This run uses the IHP SG13G2 PDK with a modified .lib file. The gates' delay, capacitance and power values were changed, so the results differ from those of the original IHP SG13G2. The other PDK files (.lef, .gds, wire RC) are unchanged.

===== src/rtl/uart_tx_pkg.sv =====
// Shared definitions for the memory-mapped UART transmitter.
// Contents: register offsets (decoded from busAddr[3:2]), STATUS/CTRL bit
// positions, and the serializer state encoding.
package uart_tx_pkg;

    // Word offsets: the value of busAddr[3:2] for each register
    localparam logic [1:0] ADDR_DATA   = 2'd0;
    localparam logic [1:0] ADDR_STATUS = 2'd1;
    localparam logic [1:0] ADDR_DIV    = 2'd2;
    localparam logic [1:0] ADDR_CTRL   = 2'd3;

    // STATUS bit positions
    localparam int STAT_BUSY      = 0;
    localparam int STAT_FULL      = 1;
    localparam int STAT_EMPTY     = 2;
    localparam int STAT_OVF       = 3;
    localparam int STAT_COUNT_LSB = 4;

    // CTRL bit positions
    localparam int CTRL_EN    = 0;
    localparam int CTRL_FLUSH = 1;

    typedef enum logic [1:0] {
        IDLE,
        START,
        DATA,
        STOP
    } tx_state_e;

endpackage


===== src/rtl/uart_tx_fifo.sv =====
// tx_fifo: synchronous FIFO with push, pop and flush.
// Ports:
//   clk, reset        - clock, asynchronous active-high reset
//   push, wdata       - write request and data (ignored when full unless popping)
//   pop               - read request (ignored when empty); rdata shows the head
//   flush             - empties the FIFO; overrides push and pop in that cycle
//   full, empty, count - occupancy flags and entry count
module tx_fifo #(
    parameter int DEPTH = 4,
    parameter int WIDTH = 8
) (
    input  logic                   clk,
    input  logic                   reset,
    input  logic                   push,
    input  logic                   pop,
    input  logic                   flush,
    input  logic [WIDTH-1:0]       wdata,
    output logic [WIDTH-1:0]       rdata,
    output logic                   full,
    output logic                   empty,
    output logic [$clog2(DEPTH):0] count
);
    localparam int AW = $clog2(DEPTH);

    logic [WIDTH-1:0] mem [DEPTH];
    logic [AW-1:0]    wr_ptr;
    logic [AW-1:0]    rd_ptr;
    logic             do_push;
    logic             do_pop;

    assign empty   = (count == '0);
    assign full    = (count == (AW+1)'(DEPTH));
    assign do_pop  = pop && !empty;
    // A push into a full FIFO still succeeds when the head leaves in the same cycle
    assign do_push = push && (!full || do_pop);
    assign rdata   = mem[rd_ptr];

    always_ff @(posedge clk or posedge reset) begin
        if (reset) begin
            wr_ptr <= '0;
            rd_ptr <= '0;
            count  <= '0;
        end else if (flush) begin
            wr_ptr <= '0;
            rd_ptr <= '0;
            count  <= '0;
        end else begin
            if (do_push) wr_ptr <= wr_ptr + 1'b1;
            if (do_pop)  rd_ptr <= rd_ptr + 1'b1;
            case ({do_push, do_pop})
                2'b10:   count <= count + 1'b1;
                2'b01:   count <= count - 1'b1;
                default: count <= count;
            endcase
        end
    end

    // Storage carries data only, so it is left out of reset
    always_ff @(posedge clk) begin
        if (do_push && !flush) mem[wr_ptr] <= wdata;
    end

endmodule


===== src/rtl/uart_tx_periph.sv =====
// uart_tx_periph: bus-mapped 8N1 UART transmitter with a small TX FIFO.
// Ports:
//   clk, reset  - system clock, asynchronous active-high reset
//   sel         - peripheral select from the address decoder
//   busWe       - write enable (write happens when sel && busWe)
//   busAddr     - byte address, only [3:2] decoded
//   busWData    - write data
//   busRData    - combinational read data, 0 when not selected
//   tx          - serial line, idles high
module uart_tx_periph
    import uart_tx_pkg::*;
#(
    parameter int FIFO_DEPTH  = 4,
    parameter int DIV_W       = 16,
    parameter int DEFAULT_DIV = 867
) (
    input  logic        clk,
    input  logic        reset,
    input  logic        sel,
    input  logic        busWe,
    input  logic [31:0] busAddr,
    input  logic [31:0] busWData,
    output logic [31:0] busRData,
    output logic        tx
);
    localparam int CNT_W = $clog2(FIFO_DEPTH) + 1;

    tx_state_e        state;
    logic [DIV_W-1:0] div_reg;
    logic [DIV_W-1:0] baud_cnt;
    logic [2:0]       bit_cnt;
    logic [7:0]       shreg;
    logic             en;
    logic             ovf;

    logic [1:0]       reg_sel;
    logic             wr_en;
    logic             push;
    logic             flush;
    logic             pop;
    logic             bit_end;
    logic             fifo_full;
    logic             fifo_empty;
    logic [7:0]       fifo_rdata;
    logic [CNT_W-1:0] fifo_count;
    logic [31:0]      status;
    logic             unused_bits;

    assign reg_sel = busAddr[3:2];
    assign wr_en   = sel && busWe;
    assign push    = wr_en && (reg_sel == ADDR_DATA);
    assign flush   = wr_en && (reg_sel == ADDR_CTRL) && busWData[CTRL_FLUSH];
    assign bit_end = (baud_cnt == '0);
    // Head is taken either from IDLE or on the last cycle of a stop bit,
    // which is what makes back-to-back frames gapless
    assign pop     = en && !fifo_empty && ((state == IDLE) || ((state == STOP) && bit_end));

    assign unused_bits = ^{busAddr[31:4], busAddr[1:0], busWData};

    tx_fifo #(
        .DEPTH (FIFO_DEPTH),
        .WIDTH (8)
    ) u_fifo (
        .clk   (clk),
        .reset (reset),
        .push  (push),
        .pop   (pop),
        .flush (flush),
        .wdata (busWData[7:0]),
        .rdata (fifo_rdata),
        .full  (fifo_full),
        .empty (fifo_empty),
        .count (fifo_count)
    );

    // Control registers
    always_ff @(posedge clk or posedge reset) begin
        if (reset) begin
            div_reg <= DIV_W'(DEFAULT_DIV);
            en      <= 1'b1;
            ovf     <= 1'b0;
        end else begin
            if (wr_en && (reg_sel == ADDR_DIV))  div_reg <= busWData[DIV_W-1:0];
            if (wr_en && (reg_sel == ADDR_CTRL)) en      <= busWData[CTRL_EN];
            if (push && fifo_full && !pop)
                ovf <= 1'b1;
            else if (wr_en && (reg_sel == ADDR_STATUS) && busWData[STAT_OVF])
                ovf <= 1'b0;
        end
    end

    always_comb begin
        status                           = '0;
        status[STAT_BUSY]                = (state != IDLE);
        status[STAT_FULL]                = fifo_full;
        status[STAT_EMPTY]               = fifo_empty;
        status[STAT_OVF]                 = ovf;
        status[STAT_COUNT_LSB +: 4]      = 4'(fifo_count);
    end

    always_comb begin
        busRData = '0;
        if (sel) begin
            case (reg_sel)
                ADDR_STATUS: busRData = status;
                ADDR_DIV:    busRData = 32'(div_reg);
                ADDR_CTRL:   busRData[CTRL_EN] = en;
                default:     busRData = '0;
            endcase
        end
    end

    // Serializer FSM; tx is registered so it never glitches
    always_ff @(posedge clk or posedge reset) begin
        if (reset) begin
            state    <= IDLE;
            tx       <= 1'b1;
            baud_cnt <= '0;
            bit_cnt  <= '0;
        end else begin
            case (state)
                IDLE: begin
                    if (pop) begin
                        state    <= START;
                        tx       <= 1'b0;
                        baud_cnt <= div_reg;
                    end
                end
                START: begin
                    if (bit_end) begin
                        state    <= DATA;
                        tx       <= shreg[0];
                        baud_cnt <= div_reg;
                        bit_cnt  <= '0;
                    end else begin
                        baud_cnt <= baud_cnt - 1'b1;
                    end
                end
                DATA: begin
                    if (bit_end) begin
                        baud_cnt <= div_reg;
                        bit_cnt  <= bit_cnt + 1'b1;
                        if (bit_cnt == 3'd7) begin
                            state <= STOP;
                            tx    <= 1'b1;
                        end else begin
                            // shreg shifts on this same edge, so bit 1 is the next bit out
                            tx <= shreg[1];
                        end
                    end else begin
                        baud_cnt <= baud_cnt - 1'b1;
                    end
                end
                STOP: begin
                    if (bit_end) begin
                        if (pop) begin
                            state    <= START;
                            tx       <= 1'b0;
                            baud_cnt <= div_reg;
                        end else begin
                            state <= IDLE;
                        end
                    end else begin
                        baud_cnt <= baud_cnt - 1'b1;
                    end
                end
                default: begin
                    state <= IDLE;
                    tx    <= 1'b1;
                end
            endcase
        end
    end

    // Shift register holds payload only; it is reloaded on every pop
    always_ff @(posedge clk) begin
        if (pop)
            shreg <= fifo_rdata;
        else if ((state == DATA) && bit_end)
            shreg <= {1'b0, shreg[7:1]};
    end

endmodule


===== config.mk =====
export PLATFORM = ihp-sg13g2
export DESIGN_NAME = uart_tx_periph
export DESIGN_NICKNAME = d
export VERILOG_FILES = /design/src/rtl/uart_tx_pkg.sv /design/src/rtl/uart_tx_fifo.sv /design/src/rtl/uart_tx_periph.sv
export SDC_FILE = /design/constraint.sdc
export NUM_CORES = 1
export LEC_CHECK = 0
export CAP_MARGIN = 40
export CELL_PAD_IN_SITES_DETAIL_PLACEMENT = 0
export CELL_PAD_IN_SITES_GLOBAL_PLACEMENT = 1
export CORE_MARGIN = 20
export CORE_UTILIZATION = 50
export CTS_BUF_LIST = sg13g2_buf_16
export CTS_CLUSTER_SIZE = 6
export DETAILED_ROUTE_END_ITERATION = 12
export DONT_BUFFER_PORTS = 1
export LIB_FILES = /design/modified/sg13g2_stdcell_typ_1p20V_25C.lib
export PLACE_DENSITY = 0.93
export SLEW_MARGIN = 0
export SYNTH_ARGS = -nofsm -noshare
export SYNTH_HDL_FRONTEND = slang
export SYNTH_SLANG_ARGS = --single-unit
export TNS_END_PERCENT = 1

===== constraint.sdc =====
create_clock -name clk -period 2.82 [get_ports clk]
set_clock_uncertainty 0.1 [all_clocks]
set_input_delay 0.141 -clock clk [delete_from_list [all_inputs] [get_ports clk]]
set_output_delay 0.141 -clock clk [all_outputs]
set_load 0.01 [all_outputs]

===== ihp-sg13g2_excerpts/config.mk =====
# From ihp-sg13g2/config.mk (excerpt)
# A value set with ?= is a default, which the design's own settings replace.
export DONT_USE_CELLS += \
sg13g2_lgcp_1 \
sg13g2_sighold \
sg13g2_slgcp_1 \
sg13g2_dfrbp_2
export CORE_MARGIN ?= 17.5
export PLACE_DENSITY ?= 0.65
export MIN_ROUTING_LAYER    ?= Metal2
export MAX_ROUTING_LAYER    ?= Metal5

===== ihp-sg13g2_excerpts/tech.lef =====
# From ihp-sg13g2/lef/sg13g2_tech.lef (excerpt)
LAYER Metal1
  TYPE ROUTING ;
  DIRECTION HORIZONTAL ;
  PITCH 0.42 ;
  WIDTH 0.16 ;
END Metal1
LAYER Metal2
  TYPE ROUTING ;
  DIRECTION VERTICAL ;
  PITCH 0.48 ;
  WIDTH 0.20 ;
END Metal2
LAYER Metal3
  TYPE ROUTING ;
  DIRECTION HORIZONTAL ;
  PITCH 0.42 ;
  WIDTH 0.20 ;
END Metal3
LAYER Metal4
  TYPE ROUTING ;
  DIRECTION VERTICAL ;
  PITCH 0.48 ;
  WIDTH 0.20 ;
END Metal4
LAYER Metal5
  TYPE ROUTING ;
  DIRECTION HORIZONTAL ;
  PITCH 0.42 ;
  WIDTH 0.20 ;
END Metal5
# From ihp-sg13g2/lef/sg13g2_stdcell.lef (excerpt)
SITE CoreSite
  CLASS CORE ;
  SIZE 0.48 BY 3.78 ;
END CoreSite

===== ihp-sg13g2_excerpts/setRC.tcl =====
# From ihp-sg13g2/setRC.tcl (excerpt)
# kohm/um and pF/um, for estimates until the routed wires are extracted.
set_layer_rc -layer Metal2 -resistance 2.53519E-03 -capacitance 1.69121E-04
set_layer_rc -layer Metal3 -resistance 1.54329E-03 -capacitance 1.82832E-04
set_layer_rc -layer Metal4 -resistance 6.31424E-04 -capacitance 1.66454E-04
set_layer_rc -layer Metal5 -resistance 6.84051E-04 -capacitance 8.57431E-05
set_wire_rc -signal -resistance 2.07259E-03 -capacitance 1.73072E-04
set_wire_rc -clock -resistance 2.48603E-03 -capacitance 1.44812E-04

===== ihp-sg13g2_excerpts/modified/cells.lib =====
/* modified .lib (not the original values) */
/* Excerpt of the modified library that the flow read. Cells: for some kinds of gate, the type with
   the most instances after synthesis. It also covers part of the worst setup path after layout.
   Delay tables are given for some arcs of that path, cut to the rows and columns near its slews and
   loads. Of an arc's conditions, only those that set its delay on the path are kept. Further tables
   are examples, with their first few index points only. Other cells, attributes and tables are
   omitted. */
/* /design/modified/sg13g2_stdcell_typ_1p20V_25C.lib (modified) */
library (sg13g2_stdcell_typ_1p20V_25C) {
  delay_model : table_lookup;
  capacitive_load_unit (1,pf);
  leakage_power_unit : "1pW";
  time_unit : "1ns";
  voltage_unit : "1V";
  input_threshold_pct_fall : 50;
  input_threshold_pct_rise : 50;
  nom_voltage : 1.2;
  output_threshold_pct_fall : 50;
  output_threshold_pct_rise : 50;
  slew_lower_threshold_pct_fall : 20;
  slew_lower_threshold_pct_rise : 20;
  slew_upper_threshold_pct_fall : 80;
  slew_upper_threshold_pct_rise : 80;
  power_lut_template (POWER_7x7ds1) {
    variable_1 : input_transition_time;
    variable_2 : total_output_net_capacitance;
  }
  lu_table_template (TIMING_DELAY_7x7ds1) {
    variable_1 : input_net_transition;
    variable_2 : total_output_net_capacitance;
  }
  power_lut_template (passive_POWER_7x1ds1) {
    variable_1 : input_transition_time;
  }
  cell (sg13g2_a221oi_1) {
    area : 14.5152;
    pin (Y) {
      direction : "output";
      function : "!((A1*A2)+(B1*B2)+C1)";
      timing () {
        related_pin : "C1";
        timing_sense : negative_unate;
        timing_type : combinational;
        when : "(!A1 * !A2 * B1 * !B2)";
        cell_rise (TIMING_DELAY_7x7ds1) {
          index_1 ("0.174, 0.3294, 0.6408");
          index_2 ("0.0234, 0.039, 0.0648");
          values ( \
            "0.333162, 0.463343, 0.677711", \
            "0.403272, 0.539754, 0.756071", \
            "0.514789, 0.673856, 0.907967" \
          );
        }
      }
    }
    pin (A1) {
      direction : "input";
      capacitance : 0.00376752;
    }
    pin (A2) {
      direction : "input";
      capacitance : 0.00381314;
    }
    pin (B1) {
      direction : "input";
      capacitance : 0.00371415;
    }
    pin (B2) {
      direction : "input";
      capacitance : 0.00383615;
    }
    pin (C1) {
      direction : "input";
      capacitance : 0.00362699;
    }
  }
  cell (sg13g2_a22oi_1) {
    area : 10.8486;
    cell_leakage_power : 162.472;
    pin (Y) {
      direction : "output";
      function : "!((A1*A2)+(B1*B2))";
    }
    pin (A1) {
      direction : "input";
      capacitance : 0.00394158;
    }
    pin (A2) {
      direction : "input";
      capacitance : 0.00393153;
    }
    pin (B1) {
      direction : "input";
      capacitance : 0.00385809;
    }
    pin (B2) {
      direction : "input";
      capacitance : 0.00382955;
    }
  }
  cell (sg13g2_and2_1) {
    area : 9.072;
    cell_leakage_power : 257.331;
    pin (X) {
      direction : "output";
      function : "(A*B)";
      timing () {
        related_pin : "A";
        timing_sense : positive_unate;
        timing_type : combinational;
        cell_rise (TIMING_DELAY_7x7ds1) {
          index_1 ("0.0186, 0.0966, 0.174");
          index_2 ("0.001, 0.0234");
          values ( \
            "0.0696124, 0.141836", \
            "0.103412, 0.176657", \
            "0.125592, 0.199705" \
          );
        }
      }
    }
    pin (A) {
      direction : "input";
      capacitance : 0.00325448;
    }
    pin (B) {
      direction : "input";
      capacitance : 0.00324623;
    }
  }
  cell (sg13g2_buf_1) {
    area : 7.2576;
    cell_leakage_power : 134.587;
    pin (X) {
      direction : "output";
      function : "A";
      timing () {
        related_pin : "A";
        timing_sense : positive_unate;
        timing_type : combinational;
        cell_fall (TIMING_DELAY_7x7ds1) {
          index_1 ("0.0186, 0.0966");
          index_2 ("0.039, 0.0648");
          values ( \
            "0.15134, 0.212178", \
            "0.18771, 0.248597" \
          );
        }
      }
    }
    pin (A) {
      direction : "input";
      capacitance : 0.00224076;
    }
  }
  cell (sg13g2_dfrbpq_1) {
    area : 48.9888;
    cell_leakage_power : 536.042;
    pin (Q) {
      direction : "output";
      function : "IQ";
      timing () {
        related_pin : "CLK";
        timing_sense : non_unate;
        timing_type : rising_edge;
        cell_fall (TIMING_DELAY_7x7ds1) {
          index_1 ("0.0186, 0.0966");
          index_2 ("0.0234, 0.039, 0.0648");
          values ( \
            "0.255124, 0.297352, 0.367048", \
            "0.301161, 0.343556, 0.413215" \
          );
        }
      }
    }
    pin (CLK) {
      direction : "input";
      capacitance : 0.00360058;
      internal_power () {
        rise_power (passive_POWER_7x1ds1) {
          index_1 ("0.0186, 0.0966");
          values ( \
            "0.00839557, 0.00810198" \
          );
        }
      }
    }
    pin (D) {
      direction : "input";
      capacitance : 0.00184551;
    }
    pin (RESET_B) {
      direction : "input";
      capacitance : 0.00661266;
    }
    ff (IQ,IQN) {
      clear : "RESET_B'";
      clocked_on : "CLK";
      next_state : "D";
    }
  }
  cell (sg13g2_inv_1) {
    area : 5.4432;
    cell_leakage_power : 57.3329;
    pin (Y) {
      direction : "output";
      function : "!(A)";
      timing () {
        related_pin : "A";
        timing_sense : negative_unate;
        timing_type : combinational;
        cell_rise (TIMING_DELAY_7x7ds1) {
          index_1 ("0.0186, 0.0966, 0.174");
          index_2 ("0.001, 0.0234, 0.039");
          values ( \
            "0.0289962, 0.119705, 0.180673", \
            "0.0561651, 0.179604, 0.243002", \
            "0.0697376, 0.227052, 0.297844" \
          );
        }
      }
    }
    pin (A) {
      direction : "input";
      capacitance : 0.00332624;
    }
  }
  cell (sg13g2_mux2_1) {
    area : 18.144;
    cell_leakage_power : 221.705;
    pin (X) {
      direction : "output";
      function : "(!S*A0)+(S*A1)";
      timing () {
        related_pin : "S";
        timing_sense : negative_unate;
        timing_type : combinational;
        when : "(A0 * !A1)";
        cell_rise (TIMING_DELAY_7x7ds1) {
          index_1 ("0.0966, 0.174, 0.3294, 0.6408");
          index_2 ("0.001, 0.0234, 0.039");
          values ( \
            "0.233715, 0.342588, 0.411192", \
            "0.26623, 0.375062, 0.443542", \
            "0.31238, 0.421313, 0.48989", \
            "0.376197, 0.485504, 0.554091" \
          );
        }
      }
      internal_power () {
        related_pin : "S";
        rise_power (POWER_7x7ds1) {
          index_1 ("0.0186, 0.0966");
          index_2 ("0.001, 0.0234");
          values ( \
            "0.00780602, 0.00813334", \
            "0.00772747, 0.00803819" \
          );
        }
      }
    }
    pin (A0) {
      direction : "input";
      capacitance : 0.00278055;
    }
    pin (A1) {
      direction : "input";
      capacitance : 0.00288461;
    }
    pin (S) {
      direction : "input";
      capacitance : 0.00505031;
    }
  }
  cell (sg13g2_nand2_1) {
    area : 7.2576;
    cell_leakage_power : 138.118;
    pin (Y) {
      direction : "output";
      function : "!(A*B)";
    }
    pin (A) {
      direction : "input";
      capacitance : 0.00346312;
    }
    pin (B) {
      direction : "input";
      capacitance : 0.00357374;
    }
  }
  cell (sg13g2_nand2b_1) {
    area : 9.072;
    pin (Y) {
      direction : "output";
      function : "!(!A_N*B)";
      timing () {
        related_pin : "A_N";
        timing_sense : positive_unate;
        timing_type : combinational;
        cell_rise (TIMING_DELAY_7x7ds1) {
          index_1 ("0.3294, 0.6408, 1.263");
          index_2 ("0.001, 0.0234, 0.039");
          values ( \
            "0.231392, 0.348502, 0.422538", \
            "0.29947, 0.427118, 0.500738", \
            "0.392552, 0.541295, 0.614773" \
          );
        }
      }
    }
    pin (A_N) {
      direction : "input";
      capacitance : 0.00269062;
    }
    pin (B) {
      direction : "input";
      capacitance : 0.00363044;
    }
  }
  cell (sg13g2_nor2_1) {
    area : 7.2576;
    cell_leakage_power : 126.044;
    pin (Y) {
      direction : "output";
      function : "!(A+B)";
      timing () {
        related_pin : "A";
        timing_sense : negative_unate;
        timing_type : combinational;
        cell_rise (TIMING_DELAY_7x7ds1) {
          index_1 ("0.174, 0.3294");
          index_2 ("0.001, 0.0234");
          values ( \
            "0.105147, 0.309803", \
            "0.126234, 0.373812" \
          );
        }
      }
    }
    pin (A) {
      direction : "input";
      capacitance : 0.00322312;
    }
    pin (B) {
      direction : "input";
      capacitance : 0.0030942;
    }
  }
  cell (sg13g2_o21ai_1) {
    area : 9.072;
    cell_leakage_power : 186.161;
    pin (Y) {
      direction : "output";
      function : "!((A1+A2)*B1)";
      timing () {
        related_pin : "A1";
        timing_sense : negative_unate;
        timing_type : combinational;
        cell_rise (TIMING_DELAY_7x7ds1) {
          index_1 ("0.0186, 0.0966");
          index_2 ("0.001, 0.0234, 0.039");
          values ( \
            "0.104941, 0.351094, 0.519645", \
            "0.149697, 0.40197, 0.570965" \
          );
        }
      }
      internal_power () {
        related_pin : "B1";
        rise_power (POWER_7x7ds1) {
          index_1 ("0.0186, 0.0966, 0.174");
          index_2 ("0.001, 0.0234, 0.039");
          values ( \
            "0.00150174, 0.00195714, 0.00195038", \
            "0.00136574, 0.00174785, 0.0017824", \
            "0.00149723, 0.00161957, 0.00174049" \
          );
        }
      }
    }
    pin (A1) {
      direction : "input";
      capacitance : 0.00424815;
    }
    pin (A2) {
      direction : "input";
      capacitance : 0.00420916;
    }
    pin (B1) {
      direction : "input";
      capacitance : 0.00404413;
    }
  }
  cell (sg13g2_or2_1) {
    area : 9.072;
    cell_leakage_power : 136.725;
    pin (X) {
      direction : "output";
      function : "(A+B)";
      timing () {
        related_pin : "A";
        timing_sense : positive_unate;
        timing_type : combinational;
        cell_rise (TIMING_DELAY_7x7ds1) {
          index_1 ("0.0186, 0.0966, 0.174");
          index_2 ("0.001, 0.0234");
          values ( \
            "0.0614397, 0.133352", \
            "0.101948, 0.174431", \
            "0.128072, 0.201502" \
          );
        }
      }
    }
    pin (A) {
      direction : "input";
      capacitance : 0.00338219;
    }
    pin (B) {
      direction : "input";
      capacitance : 0.00314705;
    }
  }
  cell (sg13g2_tiehi) {
    area : 7.2576;
    cell_leakage_power : 91.1638;
    pin (L_HI) {
      direction : "output";
      function : "1";
    }
  }
  cell (sg13g2_xnor2_1) {
    area : 14.5152;
    cell_leakage_power : 169.447;
    pin (Y) {
      direction : "output";
      function : "!(A^B)";
      timing () {
        related_pin : "A";
        timing_sense : non_unate;
        timing_type : combinational;
        cell_rise (TIMING_DELAY_7x7ds1) {
          index_1 ("0.0186, 0.0966");
          index_2 ("0.001, 0.0234, 0.039");
          values ( \
            "0.101721, 0.348596, 0.516769", \
            "0.153224, 0.40875, 0.577604" \
          );
        }
      }
    }
    pin (A) {
      direction : "input";
      capacitance : 0.00652128;
    }
    pin (B) {
      direction : "input";
      capacitance : 0.00590244;
    }
  }
}

# results with the modified .lib
Cells and area after synthesis, for the excerpt's cell types
cells by type
  library cell                   number  total area (um2)
  dfrbpq_1                       87      4262.0
  mux2_1                         53      961.6
  buf_1                          47      341.1
  o21ai_1                        45      408.2
  nor2_1                         32      232.2
  nand2_1                        25      181.4
  a22oi_1                        22      238.7
  inv_1                          20      108.9
  and2_1                         12      108.9
  nand2b_1                       7       63.5
  xnor2_1                        5       72.6
  or2_1                          4       36.3
  a221oi_1                       2       29.0
  tiehi                          1       7.3
  types not in the excerpt (21)  91      1197.5
  all cells                      453     8249.2

Cell delays on the worst setup path of the routed design
With extracted wires. A load is pins plus wire; the timer also models wire resistance, so a delay can differ from the table's value at that load.

launch
  path type = register to register
  clock arrival at the launching flip-flop = 0.2251 ns

arcs
  library cell  arc     edge in and out  wire delay to the input (ns)  input slew (ns)  fanout  load (pF)  arc delay (ns)  output arrival (ns)
  dfrbpq_1      CLK->Q  rise->fall       0.0000                        0.0275           8       0.0479     0.3259          0.5510
  nor2_1        A->Y    fall->rise       0.0011                        0.1846           3       0.0139     0.2261          0.7782
  nand2_1       B->Y    rise->fall       0.0001                        0.1977           3       0.0226     0.3390          1.1173
  a221oi_1      C1->Y   fall->rise       0.0002                        0.2807           4       0.0320     0.4551          1.5726
  nand2b_1      A_N->Y  rise->rise       0.0012                        0.5125           4       0.0179     0.3644          1.9383
  nor3_1        C->Y    rise->fall       0.0001                        0.1536           1       0.0032     0.0872          2.0256
  buf_1         A->X    fall->fall       0.0000                        0.0584           8       0.0635     0.2263          2.2519
  mux2_1        S->X    fall->rise       0.0020                        0.2124           1       0.0057     0.3003          2.5542

at the end point
  data arrival time = 2.5543 ns
  required time = 2.7898 ns
  setup slack = 0.2355 ns

# results with the modified .lib
==> impl_metrics.csv <==
group,metric,value,unit
sta,period_minus_slack,2.58,ns
outcome,status,"finished with violations",
pwr,sw_frac_of_total,0.247,
cts,cts_made_buffers,17,
pwr,p_total,3.60,mW
detailed_routing,drtIter0Drc,164,
pwr,p_per_area,373,nW/um2
setup_path,cp-end-kind,"flop",
synthesis,synth_top_cell_area_share,0.517,
final_layout,areaGrowthSynthToFinish,16.9,%
final_layout,largest_reg_flops,32,
outcome,failed_checks,"max-fanout violations",
synthesis,syn_inst,453,
final_layout,drive_above_1_share,0.0559,
setup_path,startpoint_type,"flop",
sta,hold_slack,0.00902,ns
synthesis,synth_cell_types,35,
sta,fin_crit_sh,0.916,
synthesis,synthTopCellsByArea,"dfrbpq_1 52%, mux2_1 12%, o21ai_1 4.9%, buf_1 4.1%, mux4_1 3.7%",
pwr,power_leakage,688,nW
detailed_routing,firstDrtPassIters,4,
global_route,grt_pass1_vias,3400,
cts,h-tree-depth,4,
cts,post-cts-setup-buffer-count,0,
placement,port_buffers,0,
detailed_routing,vias_per_cell,6.28,
global_route,antenna_found_initial,0,
cts,clk_path_buf_depth,2,
cts,path_clk_slew,0.03,ns
detailed_routing,drtAntennaViolNets,0,
sta,clock.fmax,0.387,GHz
global_route,grt_usage,0.0741,
synthesis,synth_top_cell_by_area,"dfrbpq_1",
setup_path,crit_fanout,8,
cts,cts.sinks,87,
setup_path,worstPathRequired,2.79,ns
sta,finalSetupViolations,0,
setup_path,max_stage_delay,0.46,ns
die,core,16000,um2
setup_path,path_cells,"nor2_1 > nand2_1 > a221oi_1 > nand2b_1 > nor3_1 > buf_1 > mux2_1",
pwr,ir_drop,4.23,mV
placement,placed_cell_area,8510,um2
die,ioPinCount,101,
sta,report.final.slew_viol_count,0,
pwr,pwr-share-clk,0.342,
sta,grt_setup_unrepaired,"false",
sta,drv_fanout,1,
global_route,grt_max_degree,17,
detailed_routing,drc_errors,0,
synthesis,synth.ff_latch_count,87,
synthesis,synth_area,8250,um2
global_route,grt_overflow,0,
final_layout,utilization,0.603,
global_route,grt_first_pass_wirelength,23400,um
synthesis,ys_seq_area_frac,0.517,
die,dieArea,28400,um2
setup_path,crit_type,"reg2reg",
placement,gp_congestion,0.484,
setup_path,crit_slowest_cell,"a221oi_1",
die,tap_cells,0,
setup_path,worst-path-buf-inv,1,
setup_path,arrival,2.55,ns
worst_hold_path,hold_path.class,"in2reg",
detailed_routing,wire_per_inst,28.4,um
final_layout,postLayoutCellArea,9640,um2
sta,slew_headroom,0.766,
setup_path,critPathTopFamily,"simple AND/OR/NAND/NOR gates",
synthesis,ys_warn_count,1,
final_layout,nets,598,
die,start_util,0.516,
detailed_routing,vias,3373,
final_layout,num_antenna_cells,0,
sta,finalHoldViolCount,0,
die,die_h,168,um
die,rows,33,
cts,clk-insertion-delay-late,0.23,ns
pwr,p_seq_frac,0.517,
job,maxCapViolCount,0,
pwr,p_int,2.71,mW
detailed_routing,wl,15200,um
pwr,power_frac_comb,0.141,
die,die_x,168,um
cts,cts_tree,"done",
sta,max_slew.worst_pin.slew,0.586,ns
placement,hpwl,11200,um
synthesis,synth_area_per_cell,18.2,um2
cts,cts_root_buffer,"buf_16",
pwr,p_switching,0.887,mW
==> metal layers <==
layer   global-route usage  wire [um]
Metal5                   0          0
Metal4                   0        414
Metal3               0.112       6400
Metal2               0.194       8420
==> cells by family (layout without fill, tap and decap cells) <==
| logic type | after synthesis | count (layout) | share of synthesized area |
|---|---|---|---|
| and+or+nand+nor | 132 | 132 | 0.145 |
| AOI/OAI and AO/OA | 91 | 91 | 0.107 |
| xor gates and xnor gates | 7 | 7 | 0.0123 |
| other | 2 | 56 | 0.00176 |
| buffers and inverters | 73 | 103 | 0.0636 |
| DFF | 87 | 87 | 0.517 |
| muxes | 61 | 61 | 0.154 |
==> synth_stat cells <==
cell type / instances
a22oi_1: 22
nor3_2: 3
inv_1: 20
mux4_1: 8
tielo: 1
nand2b_1: 7
buf_4: 1
buf_1: 47
or2_1: 4
nor4_2: 3
and2_1: 12
nand2_2: 2
nor2_2: 2
mux2_1: 53
a221oi_1: 2
a21oi_1: 20
a21o_1: 2
tiehi: 1
buf_8: 1
or4_1: 1
o21ai_1: 45
nand3_1: 11
nand4_1: 4
nor2b_1: 9
buf_2: 4
xnor2_1: 5
dfrbpq_1: 87
nor4_1: 1
or3_1: 1
nand3b_1: 2
nor3_1: 11
nand2_1: 25
and4_1: 2
xor2_1: 2
nor2_1: 32
==> per-stage QoR <==
stage               cells  setup TNS, ns  setup slack, ns
CTS                   536              0            0.244
floorplan             507              0            0.736
global placement      492              0            0.123
global route          537              0           0.0279
finish                537              0            0.236
detailed placement    492        -0.0272          -0.0165
==> cells in the final DEF (no fill, tap or decap), types with 16 or more instances in the layout <==
cell type,instances
buf_1,36
nor2_1,32
tielo,16
o21ai_1,45
inv_1,29
a21oi_1,20
dlygate4sd3_1,19
dfrbpq_1,87
nand2_1,25
a22oi_1,22
tiehi,40
buf_16,17
mux2_1,53
==> cell type report <==
class	count	area (um2)
fillers	762	6340
clock buffers	17	771
flip-flops and latches	87	4260
clock inverters	9	49.0
tie cells	56	406
inverters	20	109
repair buffers	57	590
multi-input cells	291	3460
==> path summary, 6_finish.rpt <==
path                            startpoint               end  slack, ns  cells past startpoint
setup / recovery           u_fifo.count[0]  u_fifo.mem[0][2]       0.24                      7
hold / removal                 busWData[3]  u_fifo.mem[3][3]      0.009                      1
setup reg to reg           u_fifo.count[0]  u_fifo.mem[0][2]       0.24                      7
hold reg to reg                 div_reg[5]       baud_cnt[5]       0.32                      1
max in group asynchronous            reset        div_reg[2]       1.71                      3
min in group asynchronous            reset       div_reg[15]       0.21                      1
==> power by group through the flow <==
stage	Clock (mW)	Combinational, mW	Sequential (mW)
floorplan	0	0.459	1.77
global route	1.29	0.554	1.89
global placement	0	0.458	1.85
CTS	1.25	0.500	1.86
detailed placement	0	0.475	1.87
finish	1.23	0.506	1.86
==> repair_timing <==
| action | 4_1_cts | 5_1_grt |
|---|---|---|
| hold buffers | 18 | 1 |
| endpoints found under the setup margin | 8 | 0 |
| resized for setup | 1 | 0 |
| hold endpoints to repair | 28 | 1 |
Power figures use the tool's default switching activity.
